===== config.mk =====
export PLATFORM = asap7
export DESIGN_NAME = pc_sequencer
export DESIGN_NICKNAME = d
export VERILOG_FILES = /design/src/rtl/pc_pkg.sv /design/src/rtl/pc_next_mux.sv /design/src/rtl/pc_sequencer.sv
export SDC_FILE = /design/constraint.sdc
export NUM_CORES = 1
export LEC_CHECK = 0
export CAP_MARGIN = 20
export CORE_MARGIN = 1
export CORE_UTILIZATION = 45
export CORNER = TC
export CTS_BUF_LIST = BUFx4_ASAP7_75t_R
export DETAILED_ROUTE_END_ITERATION = 8
export DONT_BUFFER_PORTS = 1
export GPL_TIMING_DRIVEN = 0
export PLACE_DENSITY = 0.65
export SYNTH_ARGS = -nofsm -noshare
export SYNTH_HDL_FRONTEND = slang
export SYNTH_SLANG_ARGS = --single-unit

===== constraint.sdc =====
# times in ps, capacitances in fF
create_clock -name clk -period 1100 [get_ports clk]
set_input_delay 220 -clock clk [delete_from_list [all_inputs] [get_ports clk]]
set_output_delay 220 -clock clk [all_outputs]
set_load 1 [all_outputs]

===== src/rtl/pc_pkg.sv =====
// Shared types for the PC stage: FSM states, next-PC selects, widths.
// Used by pc_next_mux and pc_sequencer.
package pc_pkg;

  localparam int XLEN        = 32;
  localparam int INSTR_BYTES = 4;

  typedef enum logic [1:0] {
    BOOT = 2'd0,
    RUN  = 2'd1,
    TRAP = 2'd2,
    HALT = 2'd3
  } state_e;

  typedef enum logic [1:0] {
    SEQ  = 2'd0,
    BR   = 2'd1,
    JAL  = 2'd2,
    JALR = 2'd3
  } sel_e;

  function automatic logic is_misaligned(
    input logic [XLEN-1:0] addr
  );
    return |addr[1:0];
  endfunction

endpackage


===== src/rtl/pc_next_mux.sv =====
// Next-PC target computation and alignment check (combinational).
// Sequential flow is never flagged as misaligned.
module pc_next_mux
  import pc_pkg::*;
(
  input  logic [XLEN-1:0] pc,
  input  logic [XLEN-1:0] imm,
  input  logic [XLEN-1:0] rs1_val,
  input  sel_e            sel,
  output logic [XLEN-1:0] target,
  output logic            misaligned
);

  logic [XLEN-1:0] jalr_sum;

  assign jalr_sum = rs1_val + imm;

  always_comb begin
    target = pc + XLEN'(INSTR_BYTES);
    unique case (sel)
      SEQ:     target = pc + XLEN'(INSTR_BYTES);
      BR, JAL: target = pc + imm;
      JALR:    target = {jalr_sum[XLEN-1:1], 1'b0};
      default: target = pc + XLEN'(INSTR_BYTES);
    endcase
  end

  assign misaligned = (sel != SEQ) && is_misaligned(target);

endmodule


===== src/rtl/pc_sequencer.sv =====
// PC register, next-PC FSM (BOOT/RUN/TRAP/HALT) and misaligned trap.
// Define PC_PERF_CNT_EN to add taken_cnt/retire_cnt counters.
module pc_sequencer
  import pc_pkg::*;
#(
  parameter logic [31:0] RESET_VEC = 32'h0000_0000,
  parameter logic [31:0] TRAP_VEC  = 32'h0000_0100
) (
  input  logic        clk,
  input  logic        rst_n,
  input  logic        pc_src,
  input  logic        jump,
  input  logic        jalr,
  input  logic [31:0] imm,
  input  logic [31:0] rs1_val,
  input  logic        stall,
  input  logic        halt,
  output logic [31:0] pc,
  output logic [31:0] pc_plus4,
  output logic        fetch_valid,
  output logic        trap,
  output logic [31:0] bad_target
`ifdef PC_PERF_CNT_EN
  ,
  output logic [31:0] taken_cnt,
  output logic [31:0] retire_cnt
`endif
);

  state_e      state, state_n;
  sel_e        sel;
  logic [31:0] pc_n, bad_n, target;
  logic        mis, retire_en, taken_en;

  always_comb begin
    sel = SEQ;
    if (jalr)        sel = JALR;
    else if (jump)   sel = JAL;
    else if (pc_src) sel = BR;
  end

  pc_next_mux u_mux (
    .pc         (pc),
    .imm        (imm),
    .rs1_val    (rs1_val),
    .sel        (sel),
    .target     (target),
    .misaligned (mis)
  );

  always_comb begin
    state_n = state;
    pc_n    = pc;
    bad_n   = bad_target;
    unique case (state)
      BOOT: state_n = RUN;
      RUN: begin
        if (halt) begin
          state_n = HALT;
        end else if (!stall) begin
          if (mis) begin
            pc_n    = TRAP_VEC;
            bad_n   = target;
            state_n = TRAP;
          end else begin
            pc_n = target;
          end
        end
      end
      TRAP:    state_n = RUN;
      HALT:    state_n = HALT;
      default: state_n = BOOT;
    endcase
  end

  always_ff @(posedge clk or negedge rst_n) begin
    if (!rst_n) begin
      state      <= BOOT;
      pc         <= RESET_VEC;
      bad_target <= '0;
    end else begin
      state      <= state_n;
      pc         <= pc_n;
      bad_target <= bad_n;
    end
  end

  assign pc_plus4    = pc + 32'd4;
  assign fetch_valid = (state == RUN);
  assign trap        = (state == TRAP);
  assign retire_en   = (state == RUN) && !stall && !halt;
  assign taken_en    = retire_en && (sel != SEQ) && !mis;

`ifdef PC_PERF_CNT_EN
  always_ff @(posedge clk or negedge rst_n) begin
    if (!rst_n) begin
      taken_cnt  <= '0;
      retire_cnt <= '0;
    end else begin
      if (retire_en) retire_cnt <= retire_cnt + 32'd1;
      if (taken_en)  taken_cnt  <= taken_cnt + 32'd1;
    end
  end
`else
  logic unused_cnt;
  assign unused_cnt = taken_en;
`endif

endmodule


==> results of run 1 <==
==> cell families after synthesis <==
logic type / Yosys count / synth area share, %
compound gates: 295 / 28.5
simple gates: 305 / 22.2
buf+inv: 136 / 5.95
fa+ha+maj: 43 / 4.70
xor+xnor: 141 / 18.4
other cells: 1 / 0.0355
flops: 66 / 20.3
==> per-stage QoR <==
stage          worst slack (ps)  cell area, µm²  cells
6_report                    373             131   1188
5_1_grt                     363             131   1188
4_1_cts                     375             131   1188
3_5_place_dp                448             130   1172
3_3_place_gp                448             130   1172
2_1_floorplan               486             126   1052
==> power groups by stage <==
stage	sequential (mW)	clock, mW	combinational (mW)
after floorplan	0.0626	0	0.105
after global placement	0.0632	0	0.119
after detailed placement	0.0632	0	0.120
after CTS	0.0616	0.0466	0.120
after global routing	0.0619	0.0486	0.125
final	0.0616	0.0463	0.120
==> worst max-delay path, delay by kind of cell (launching register included) <==
| family | cells | cell delay [ps] |
|---|---|---|
| flip-flops | 1 | 72 |
| AND/OR/NAND/NOR | 6 | 306 |
| XOR/XNOR | 1 | 32 |
| buffers and inverters | 1 | 30 |
==> cell usage after synthesis, types with 2 or more instances <==
master	number
AND2x2	122
INVx1	91
XNOR2x2	84
DFFASRHQNx1	66
AO21x1	65
OA21x2	59
XOR2x2	57
BUFx2	44
NAND2x1	44
MAJx2	41
OR2x2	40
AO22x1	35
OA211x2	32
AND3x1	31
OR3x1	27
AO221x1	26
OAI21x1	18
NOR2x1	15
AND4x1	12
AOI21x1	10
OAI22x1	10
AO32x1	9
AOI22x1	8
OR4x1	8
AO222x2	7
AOI221x1	6
AOI211x1	4
NAND3x1	3
AO211x2	2
FAx1	2
OR5x1	2
==> layout make-up <==
class | instances | area share (%)
multi-input cells | 784 | 69.3
well taps | 120 | 2.67
clock inverters | 5 | 0.278
clock buffers | 11 | 0.857
plain buffers | 45 | 2.56
inverters | 91 | 3.04
tie cells | 66 | 2.20
flip-flops and latches | 66 | 19.1
==> layout by cell type (no fill, tap or decap), drive strengths merged, types with 32 or more instances in the layout <==
master	count
BUF	56
OA21	59
NAND2	44
AO22	36
MAJ	41
XOR2	57
AO21	65
DFFASRHQN	66
XNOR2	84
INV	96
AND2	122
OR2	40
TIEHI	66
OA211	32
==> registers in the layout, summed over array words and instances, names as in the netlist <==
name / count
state: 2
pc: 32
bad_target: 32
==> routing by layer <==
| layer | GRT usage [%] | vias to the layer above |
|---|---|---|
| M4 | 3.43 | 113 |
| M2 | 27.7 | 5468 |
| M5 | 2.64 | 0 |
| M3 | 22.2 | 725 |
| M7 | 0 | - |
| M6 | 0 | 0 |
| M1 | - | 3554 |
==> worst min-delay path by stage <==
stage / startpoint / end / slack [ps] / depth (start not counted)
global placement: bad_target[30] / bad_target[30] / 59 / 1
global route: bad_target[1] / bad_target[1] / 62 / 1
finish: bad_target[30] / bad_target[30] / 59 / 1
floorplan: bad_target[1] / bad_target[1] / 55 / 1
CTS: bad_target[1] / bad_target[1] / 60 / 1
detailed placement: bad_target[1] / bad_target[1] / 60 / 1
==> metrics.md, run 1 <==
| Metric | Value |
|---|---|
| Status | finished, final reports clean |
| Main area contributors after synthesis | DFFASRHQNx1 20%, XNOR2x2 11%, AND2x2 8.7%, XOR2x2 7.4%, OA21x2 4.9% |
| Final Hold Fails | 0 |
| Dpl hpwl | 2.87 mm |
| I/O pin cnt | 169 |
| Layout cell share with drive strength beyond 1 | 47.7% |
| Worst EP arrival | roughly 500 ps |
| Reg2reg path depth | 11 |
| Initial Util | 46.2% |
| CTS H-Tree Depth | 3 |
| Pint | 140 µW |
| PD cells | 1740 mW/mm² |
| #FFs+latches synth | between 60 and 70 |
| Worst setup path start | pc[2] |
| DR top layer | M5 |
| Die area | 344 µm² |
| RD Place Congestion | ~0.6 |
| NetSw | 87.8 µW |
| RR Startpoint | pc[2] |
| Sequential area share after synthesis | 20.3% |
| Pin slew with the least headroom to its limit | 96.1 ps |
| Final min period | 727 ps |
| Core box area | 267 µm² |
| Slowest cell on crit path | DFFASRHQNx1 |
| CP Cell Sequence | BUFx6f, OR5x1, OR4x1, OR3x1, OR4x1, OR4x1, OR3x1, XNOR2x2 |
| Sequential share of power | about 27% |
| Kind of critical path | flip-flop to primary output |
| DR WL M4 | 399 µm |
| Terminus of the critical flop-to-flop path | pc[31] |
| Final wirelength | 3.36 mm |
| Multi-input gate area | 90.8 µm² |
| R2R Setup Slk | 571 ps |
| Tot Pwr | ~230 µW |
| Largest net degree at the start of global routing | 67 |
| Post-synth cell types | 38 |
| TNS Setup | 0 ps |
| CP Data Required Time | 880 ps |
| Post-Syn Instances | 987 |
| Vias | 9860 |
| P&R area growth vs syn | 6.35% |
| Drt wl/cell | 2.83 µm |
| Clk sinks | 66 |
| Synth Cell Area | about 120 µm² |
| Total GRT Usage | between 10% and 20% |
| Dominant cell type by area after synthesis | DFFASRHQNx1 |
| GRT overflow | 0 |
| Final core occ | 49.1% |
| Die Width | 18.5 µm |
| Final setup viols | 0 |
| Yosys warnings | 1 |
| CTS tree | built |
| Post-route DRC violation count | 0 |
| Resized cells post-CTS | 0 |
| Worst hold slack | between 50 and 60 ps |
| Root buf cell | BUFx4 |
| Fillers | 1525 |
| Startpoint Class | flip-flop |
| First-pass GRT wire length | 4.89 mm |
| Worst-path clk slew | 23 ps |
| Cts hold-fix bufs | 0 |
| Top-area cell type share of the netlist area | 20.3% |
| Max_cap viols | 0 |
| Register area | 25.0 µm² |
| Crit path capture | pc_plus4[31] |
| Fmax | 1.38 GHz |
| Drt pass-1 iters | 5 |
| Most common cell on crit path | OR4x1 |
| Skew-Pair Late Insertion Delay | 63 ps |
| # nets final | 1136 |
| Switch share | 38.5% |
| Initial detailed-routing violation count | 277 |
| Post-DR vias/cell | between 8 and 9 |
| CP max FO | 10 |
| Die H | 18.5 µm |
| PortBufs | 0 |
| Period utilization | 66.1% |
| Static Leakage | 103 nW |
| M3 wire length | 1.53 mm |
| Worst hold path class | flip-flop to flip-flop |
| Post-synth ARST share | 100% |
| Final Slew Violations | 0 |
| Number of global-route vias before repair | ~8500 |
| Slew headroom | 70.0% |
| Combinational share of power | 52.7% |
| Dominant synthesized flop cell | DFFASRHQNx1 |
| Mean Syn Cell Area | 0.125 µm² |
| WL M2 | about 1.3 mm |
| Critical path's largest stage delay | between 70 and 80 ps |
| Crit path capture type | primary output |
| Maximum VDD drop | 0.000881 V |
| N_diodes | 0 |
| CTS Buf Count | 9 |
| # rows | 60 |
| Power share of the clock group | between 20% and 30% |
| CTS max path bufs | 2 |
| Total setup buffers inserted after CTS | 0 |
| RSZ-0062 raised after global routing | false |
| Routed Antenna Nets | 0 |
| Clk_skew | 4.82 ps |
No activity file was read; power rests on OpenSTA's default activity.
==> run 2: changes to the inputs <==
Settings changed: PLACE_DENSITY 0.65 to 0.67.
Clock period 1100 ps to 590 ps, I/O delays scaled along.
==> metrics.md, run 2 (same netlist as run 1, synthesis figures left out) <==
| Metric | Value |
|---|---|
| N_diodes | 0 (unchanged) |
| Startpoint Class | flip-flop (unchanged) |
| CTS Buf Count | 9 (unchanged) |
| CP bufs+invs | 1 (unchanged) |
| Core box area | 267 µm² (unchanged) |
| Final min period | around 580 ps |
| PortBufs | 0 (unchanged) |
| RR Startpoint | pc[2] (unchanged) |
| Worst-path clk slew | 24 ps (was 23 ps) |
| Final setup viols | 0 (unchanged) |
| Clk_skew | 4.46 ps (was 4.82 ps) |
| Pin slew with the least headroom to its limit | 91.8 ps (was 96.1 ps) |
| RSZ-0062 raised after global routing | false (unchanged) |
| Kind of critical path | flip-flop to primary output (unchanged) |
| Final core occ | 49.3% (was 49.1%) |
| Critical path's largest stage delay | 73 ps (was 72 ps) |
| Status | finished, final reports clean (unchanged) |
| First-pass GRT wire length | 4.86 mm (was 4.89 mm) |
| Static Leakage | 105 nW (was 103 nW) |
| Worst hold slack | 27.6 ps (was 59.1 ps) |
| Root buf cell | BUFx4 (unchanged) |
| CTS max path bufs | 2 (unchanged) |
| Final Slew Violations | 0 (unchanged) |
| Total GRT Usage | 11.4% (was 11.5%) |
| Max_cap viols | 0 (unchanged) |
| Most common cell on crit path | OR4x1 (unchanged) |
| Crit. path cell count | 8 (unchanged) |
| PD cells | 3210 mW/mm² (was 1740 mW/mm²) |
| Crit path max-delay family | simple AND/OR/NAND/NOR gates (unchanged) |
| Initial Util | 46.2% (unchanged) |
| Post-route worst setup slack | 10.4 ps (was 373 ps) |
| Fin area | 131 µm² (about the same) |
| Reg2reg path depth | 11 (unchanged) |
| Post-DR vias/cell | 8.29 (was 8.30) |
| Crit path capture type | primary output (unchanged) |
| Worst setup path start | pc[2] (unchanged) |
| Commonest non-fill, non-tap cell in the layout | AND2x2 (unchanged) |
| I/O pin cnt | 169 (unchanged) |
| Slowest cell on crit path | DFFASRHQNx1 (unchanged) |
| CTS tree | built (unchanged) |
| TNS Setup | 0 ps (unchanged) |
| Worst EP arrival | 462 ps (was 507 ps) |
| Biggest regs | bad_target: 32 flops, pc: 32 flops, state: 2 flops (unchanged) |
| Routed Antenna Nets | 0 (unchanged) |
| RD Place Congestion | 0.593 (was 0.602) |
| Slew headroom | 71.3% (was 70.0%) |
| Worst hold path class | input port to async pin (was flip-flop to flip-flop) |
| CP Cell Sequence | BUFx6f, OR5x1, OR4x1, OR3x2, OR4x1, OR4x1, OR3x1, XNOR2x2 (was BUFx6f, OR5x1, OR4x1, OR3x1, OR4x1, OR4x1, OR3x1, XNOR2x2) |
| Die Width | 18.5 µm (unchanged) |
| Maximum VDD drop | 0.00169 V (was 0.000881 V) |
| Most frequent cells in the layout | 122 x AND2x2, 91 x INVx1, 84 x XNOR2x2 (unchanged) |
| Dpl cell area | 130 µm² (unchanged) |
| CP max FO | 3 (was 10) |
| Drt pass-1 iters | 4 (was 5) |
| Layout cell share with drive strength beyond 1 | 48.0% (was 47.7%) |
| Die area | 344 µm² (unchanged) |
| Final wirelength | 3.37 mm (was 3.36 mm) |
| R2R Setup Slk | 107 ps (was 571 ps) |
| Initial detailed-routing violation count | 271 (was 277) |
| P&R area growth vs syn | 6.67% (was 6.35%) |
| Vias | 9891 (was 9860) |
| Final Hold Fails | 0 (unchanged) |
| Die H | 18.5 µm (unchanged) |
| Number of global-route vias before repair | 8657 (was 8513) |
| Crit path capture | pc_plus4[31] (unchanged) |
| Drt wl/cell | 2.82 µm (was 2.83 µm) |
| CP Data Required Time | 472 ps (was 880 ps) |
| Dpl ws | 36.2 ps (was 448 ps) |
| GRT overflow | 0 (unchanged) |
| Clk sinks | 66 (unchanged) |
| Largest net degree at the start of global routing | 67 (unchanged) |
| Fmax | 1.73 GHz |
| Post-route DRC violation count | 0 (unchanged) |
| Terminus of the critical flop-to-flop path | pc[31] (unchanged) |
| # rows | 60 (unchanged) |
| Period utilization | 98.2% |
| CTS H-Tree Depth | 3 (unchanged) |
| # nets final | 1142 (was 1136) |
| Dpl hpwl | 2.86 mm (was 2.87 mm) |
| Skew-Pair Late Insertion Delay | 63 ps (about the same) |
-- run 2: cell type report --
class | count | area [µm²]
timing repair buffer | 6 | 0.525
inverter | 91 | 3.98
multi-input combinational | 784 | 90.8
sequential | 66 | 25.0
fill | 1534 | 135
clock buffer | 9 | 0.919
tie | 66 | 2.89
tap | 120 | 3.50
clock inverter | 6 | 0.423
buffer | 45 | 3.35
-- run 2: routing by layer --
metal	vias to the layer above	GRT usage [%]	wire, µm	share of wire [%]
M1	3564	-	-	-
M2	5513	26.5	1290	38
M3	696	22.9	1570	47
M4	118	3.53	380	11
M5	0	2.42	124	3.7
M6	0	0	0	0
M7	-	0	0	0
-- run 2: report_power, final --
part | switching, mW | internal [mW]
clock | 0.0508 | 0.0310
sequential | 0.00619 | 0.109
combinational | 0.108 | 0.117
-- run 2: worst min path at each step --
stage	startpoint	to	depth (start not counted)
4_1_cts	rst_n	pc[3]	0
3_3_place_gp	bad_target[30]	bad_target[30]	1
5_1_grt	rst_n	pc[3]	0
6_report	rst_n	pc[3]	0
2_1_floorplan	bad_target[1]	bad_target[1]	1
3_5_place_dp	bad_target[1]	bad_target[1]	1
-- run 2: metrics by stage --
step           instances  power [mW]
5_1_grt             1193       0.433
2_1_floorplan       1052       0.313
4_1_cts             1190       0.419
3_3_place_gp        1172       0.339
3_5_place_dp        1172       0.340
6_report            1193       0.421
-- run 2: timing repair --
item | 4_1_cts | 5_1_grt
gates resized for setup | 1 | 0
endpoints found under the hold margin | 0 | 0
endpoints found under the setup margin | 3 | 1
hold buffers | 0 | 0
pin swaps | 2 | 4
setup buffers | 3 | 3
==> run 3: changes to the inputs <==
Settings changed: CTS_BUF_LIST BUFx4_ASAP7_75t_R to BUFx8_ASAP7_75t_R, SLEW_MARGIN set to 25.
==> metrics.md, run 3 (same netlist as run 1, synthesis figures left out) <==
| Metric | Value |
|---|---|
| Die Width | 18.5 µm (unchanged) |
| Fmax | 1.72 GHz (was 1.73 GHz) |
| CP bufs+invs | 1 (unchanged) |
| Final core occ | 49.5% (was 49.3%) |
| Post-DR vias/cell | 8.24 (was 8.29) |
| CP Data Required Time | 472 ps (about the same) |
| Drt pass-1 iters | 4 (unchanged) |
| CP max FO | 8 (was 3) |
| Commonest non-fill, non-tap cell in the layout | AND2x2 (unchanged) |
| Final setup viols | 0 (unchanged) |
| Crit path max-delay family | simple AND/OR/NAND/NOR gates (unchanged) |
| Slowest cell on crit path | DFFASRHQNx1 (unchanged) |
| Period utilization | 98.3% (was 98.2%) |
| Final min period | 580 ps (about the same) |
| RD Place Congestion | 0.593 (unchanged) |
| Die H | 18.5 µm (unchanged) |
| TNS Setup | 0 ps (unchanged) |
| CTS H-Tree Depth | 3 (unchanged) |
| Clk_skew | 3.54 ps (was 4.46 ps) |
| DR WL M4 | 376 µm (was 380 µm) |
| Final Hold Fails | 0 (unchanged) |
| Root buf cell | BUFx8 (was BUFx4) |
| Routed Antenna Nets | 0 (unchanged) |
| Maximum VDD drop | 0.00213 V (was 0.00169 V) |
| RR Startpoint | pc[2] (unchanged) |
| RSZ-0062 raised after global routing | false (unchanged) |
| Fin area | 132 µm² (was 131 µm²) |
| Drt wl/cell | 2.82 µm (about the same) |
| Critical path's largest stage delay | 70 ps (was 73 ps) |
| Worst setup path start | pc[2] (unchanged) |
| Fillers | 1532 (was 1534) |
| Biggest regs | bad_target: 32 flops, pc: 32 flops, state: 2 flops (unchanged) |
| DR top layer | M5 (unchanged) |
| Number of global-route vias before repair | 8652 (was 8657) |
| Most frequent cells in the layout | 122 x AND2x2, 91 x INVx1, 84 x XNOR2x2 (unchanged) |
| Register area | 25.0 µm² (unchanged) |
| Layout cell share with drive strength beyond 1 | 48.0% (unchanged) |
| Initial Util | 46.2% (unchanged) |
| I/O pin cnt | 169 (unchanged) |
| Dpl cell area | 130 µm² (unchanged) |
| Worst-path clk slew | 17 ps (was 24 ps) |
| Final wirelength | 3.36 mm (was 3.37 mm) |
| Static Leakage | 106 nW (was 105 nW) |
| Status | finished, final reports clean (unchanged) |
| Largest net degree at the start of global routing | 67 (unchanged) |
| M3 wire length | 1.57 mm (about the same) |
| Vias | 9831 (was 9891) |
| PD cells | 3430 mW/mm² (was 3210 mW/mm²) |
| First-pass GRT wire length | 4.86 mm (about the same) |
| Most common cell on crit path | OR4x1 (unchanged) |
| Skew-Pair Late Insertion Delay | 54 ps (was 63 ps) |
| Die area | 344 µm² (unchanged) |
| Worst hold path class | input port to async pin (unchanged) |
| Pin slew with the least headroom to its limit | 92.2 ps (was 91.8 ps) |
| Startpoint Class | flip-flop (unchanged) |
| Dpl hpwl | 2.86 mm (unchanged) |
| Core box area | 267 µm² (unchanged) |
| WL M2 | 1.29 mm (unchanged) |
| CTS Buf Count | 9 (unchanged) |
| GRT overflow | 0 (unchanged) |
| CTS max path bufs | 2 (unchanged) |
| Total GRT Usage | 11.4% (about the same) |
| Kind of critical path | flip-flop to primary output (unchanged) |
| Multi-input gate area | 90.8 µm² (unchanged) |
| Worst EP arrival | 462 ps (about the same) |
| # rows | 60 (unchanged) |
| Final Slew Violations | 0 (unchanged) |
| PortBufs | 0 (unchanged) |
| Post-route DRC violation count | 0 (unchanged) |
| # nets final | 1142 (unchanged) |
| N_diodes | 0 (unchanged) |
| CP Cell Sequence | BUFx6f, OR5x1, OR4x1, OR3x2, OR4x1, OR4x1, OR3x1, XNOR2x2 (unchanged) |
| P&R area growth vs syn | 7.30% (was 6.67%) |
| Initial detailed-routing violation count | 263 (was 271) |
| Crit path capture type | primary output (unchanged) |
| Clk sinks | 66 (unchanged) |
| Max_cap viols | 0 (unchanged) |
| CTS tree | built (unchanged) |
| Slew headroom | 71.2% (was 71.3%) |
run 3: power breakdown:
group	switching [mW]	internal, mW	leakage, nW
logic	0.108	0.117	91.7
clock network	0.0523	0.0605	2.77
registers	0.00620	0.109	11.4
run 3: stage by stage:
stage                     instances  setup WS [ps]  power, mW  hold WS (ps)
after floorplan                1052           78.3      0.313          55.5
after global placement         1172           37.7      0.339          59.6
after detailed placement       1172           36.2      0.340          59.6
after CTS                      1189           7.35      0.450          39.8
after global routing           1193           1.88      0.465          38.2
final                          1193           10.0      0.453          39.0
run 3: final timing paths:
check / end / slack (ps) / depth (start not counted)
max in group asynchronous: bad_target[28] / 515 / 0
worst min register to register: bad_target[30] / 59 / 1
worst min-delay path: pc[3] / 39 / 0
min in group clk: bad_target[30] / 59 / 1
worst max-delay path: pc_plus4[31] / 10 / 8
worst max register to register: pc[29] / 95 / 11
run 3: repair_timing:
action | CTS | global route
setup endpoints to repair | 2 | 1
cloned | 0 | 0
hold buffers | 0 | 0
pin swaps | 2 | 2
gates resized for setup | 1 | 0
setup buffers | 2 | 4
run 3: area by class of cell:
cell class	count	area share (%)
Sequential cell	66	18.9
Tie cell	66	2.18
Clock inverter	5	0.276
Multi-Input combinational cell	784	68.7
Clock buffer	10	1.32
Inverter	91	3.01
Timing Repair Buffer	6	0.397
Buffer	45	2.54
Tap cell	120	2.65
run 3: worst register-to-register path, stage delays in order, from the launching register on:
cell,delay (ps)
DFFASRHQNx1,70
BUFx6f,29
OR5x1,53
OR4x1,48
OR3x2,46
OR4x1,49
OR4x1,46
BUFx3,24
XNOR2x2,32
AO32x1,29
AO211x2,27
AO22x1,23
run 3: per-layer routing:
metal  track usage [%]  vias to the layer above
M3                22.9                      685
M2                26.4                     5465
M1                   -                     3564
M4                3.64                      117
M5                2.35                        0
M6                   0                        0
M7                   0                        -
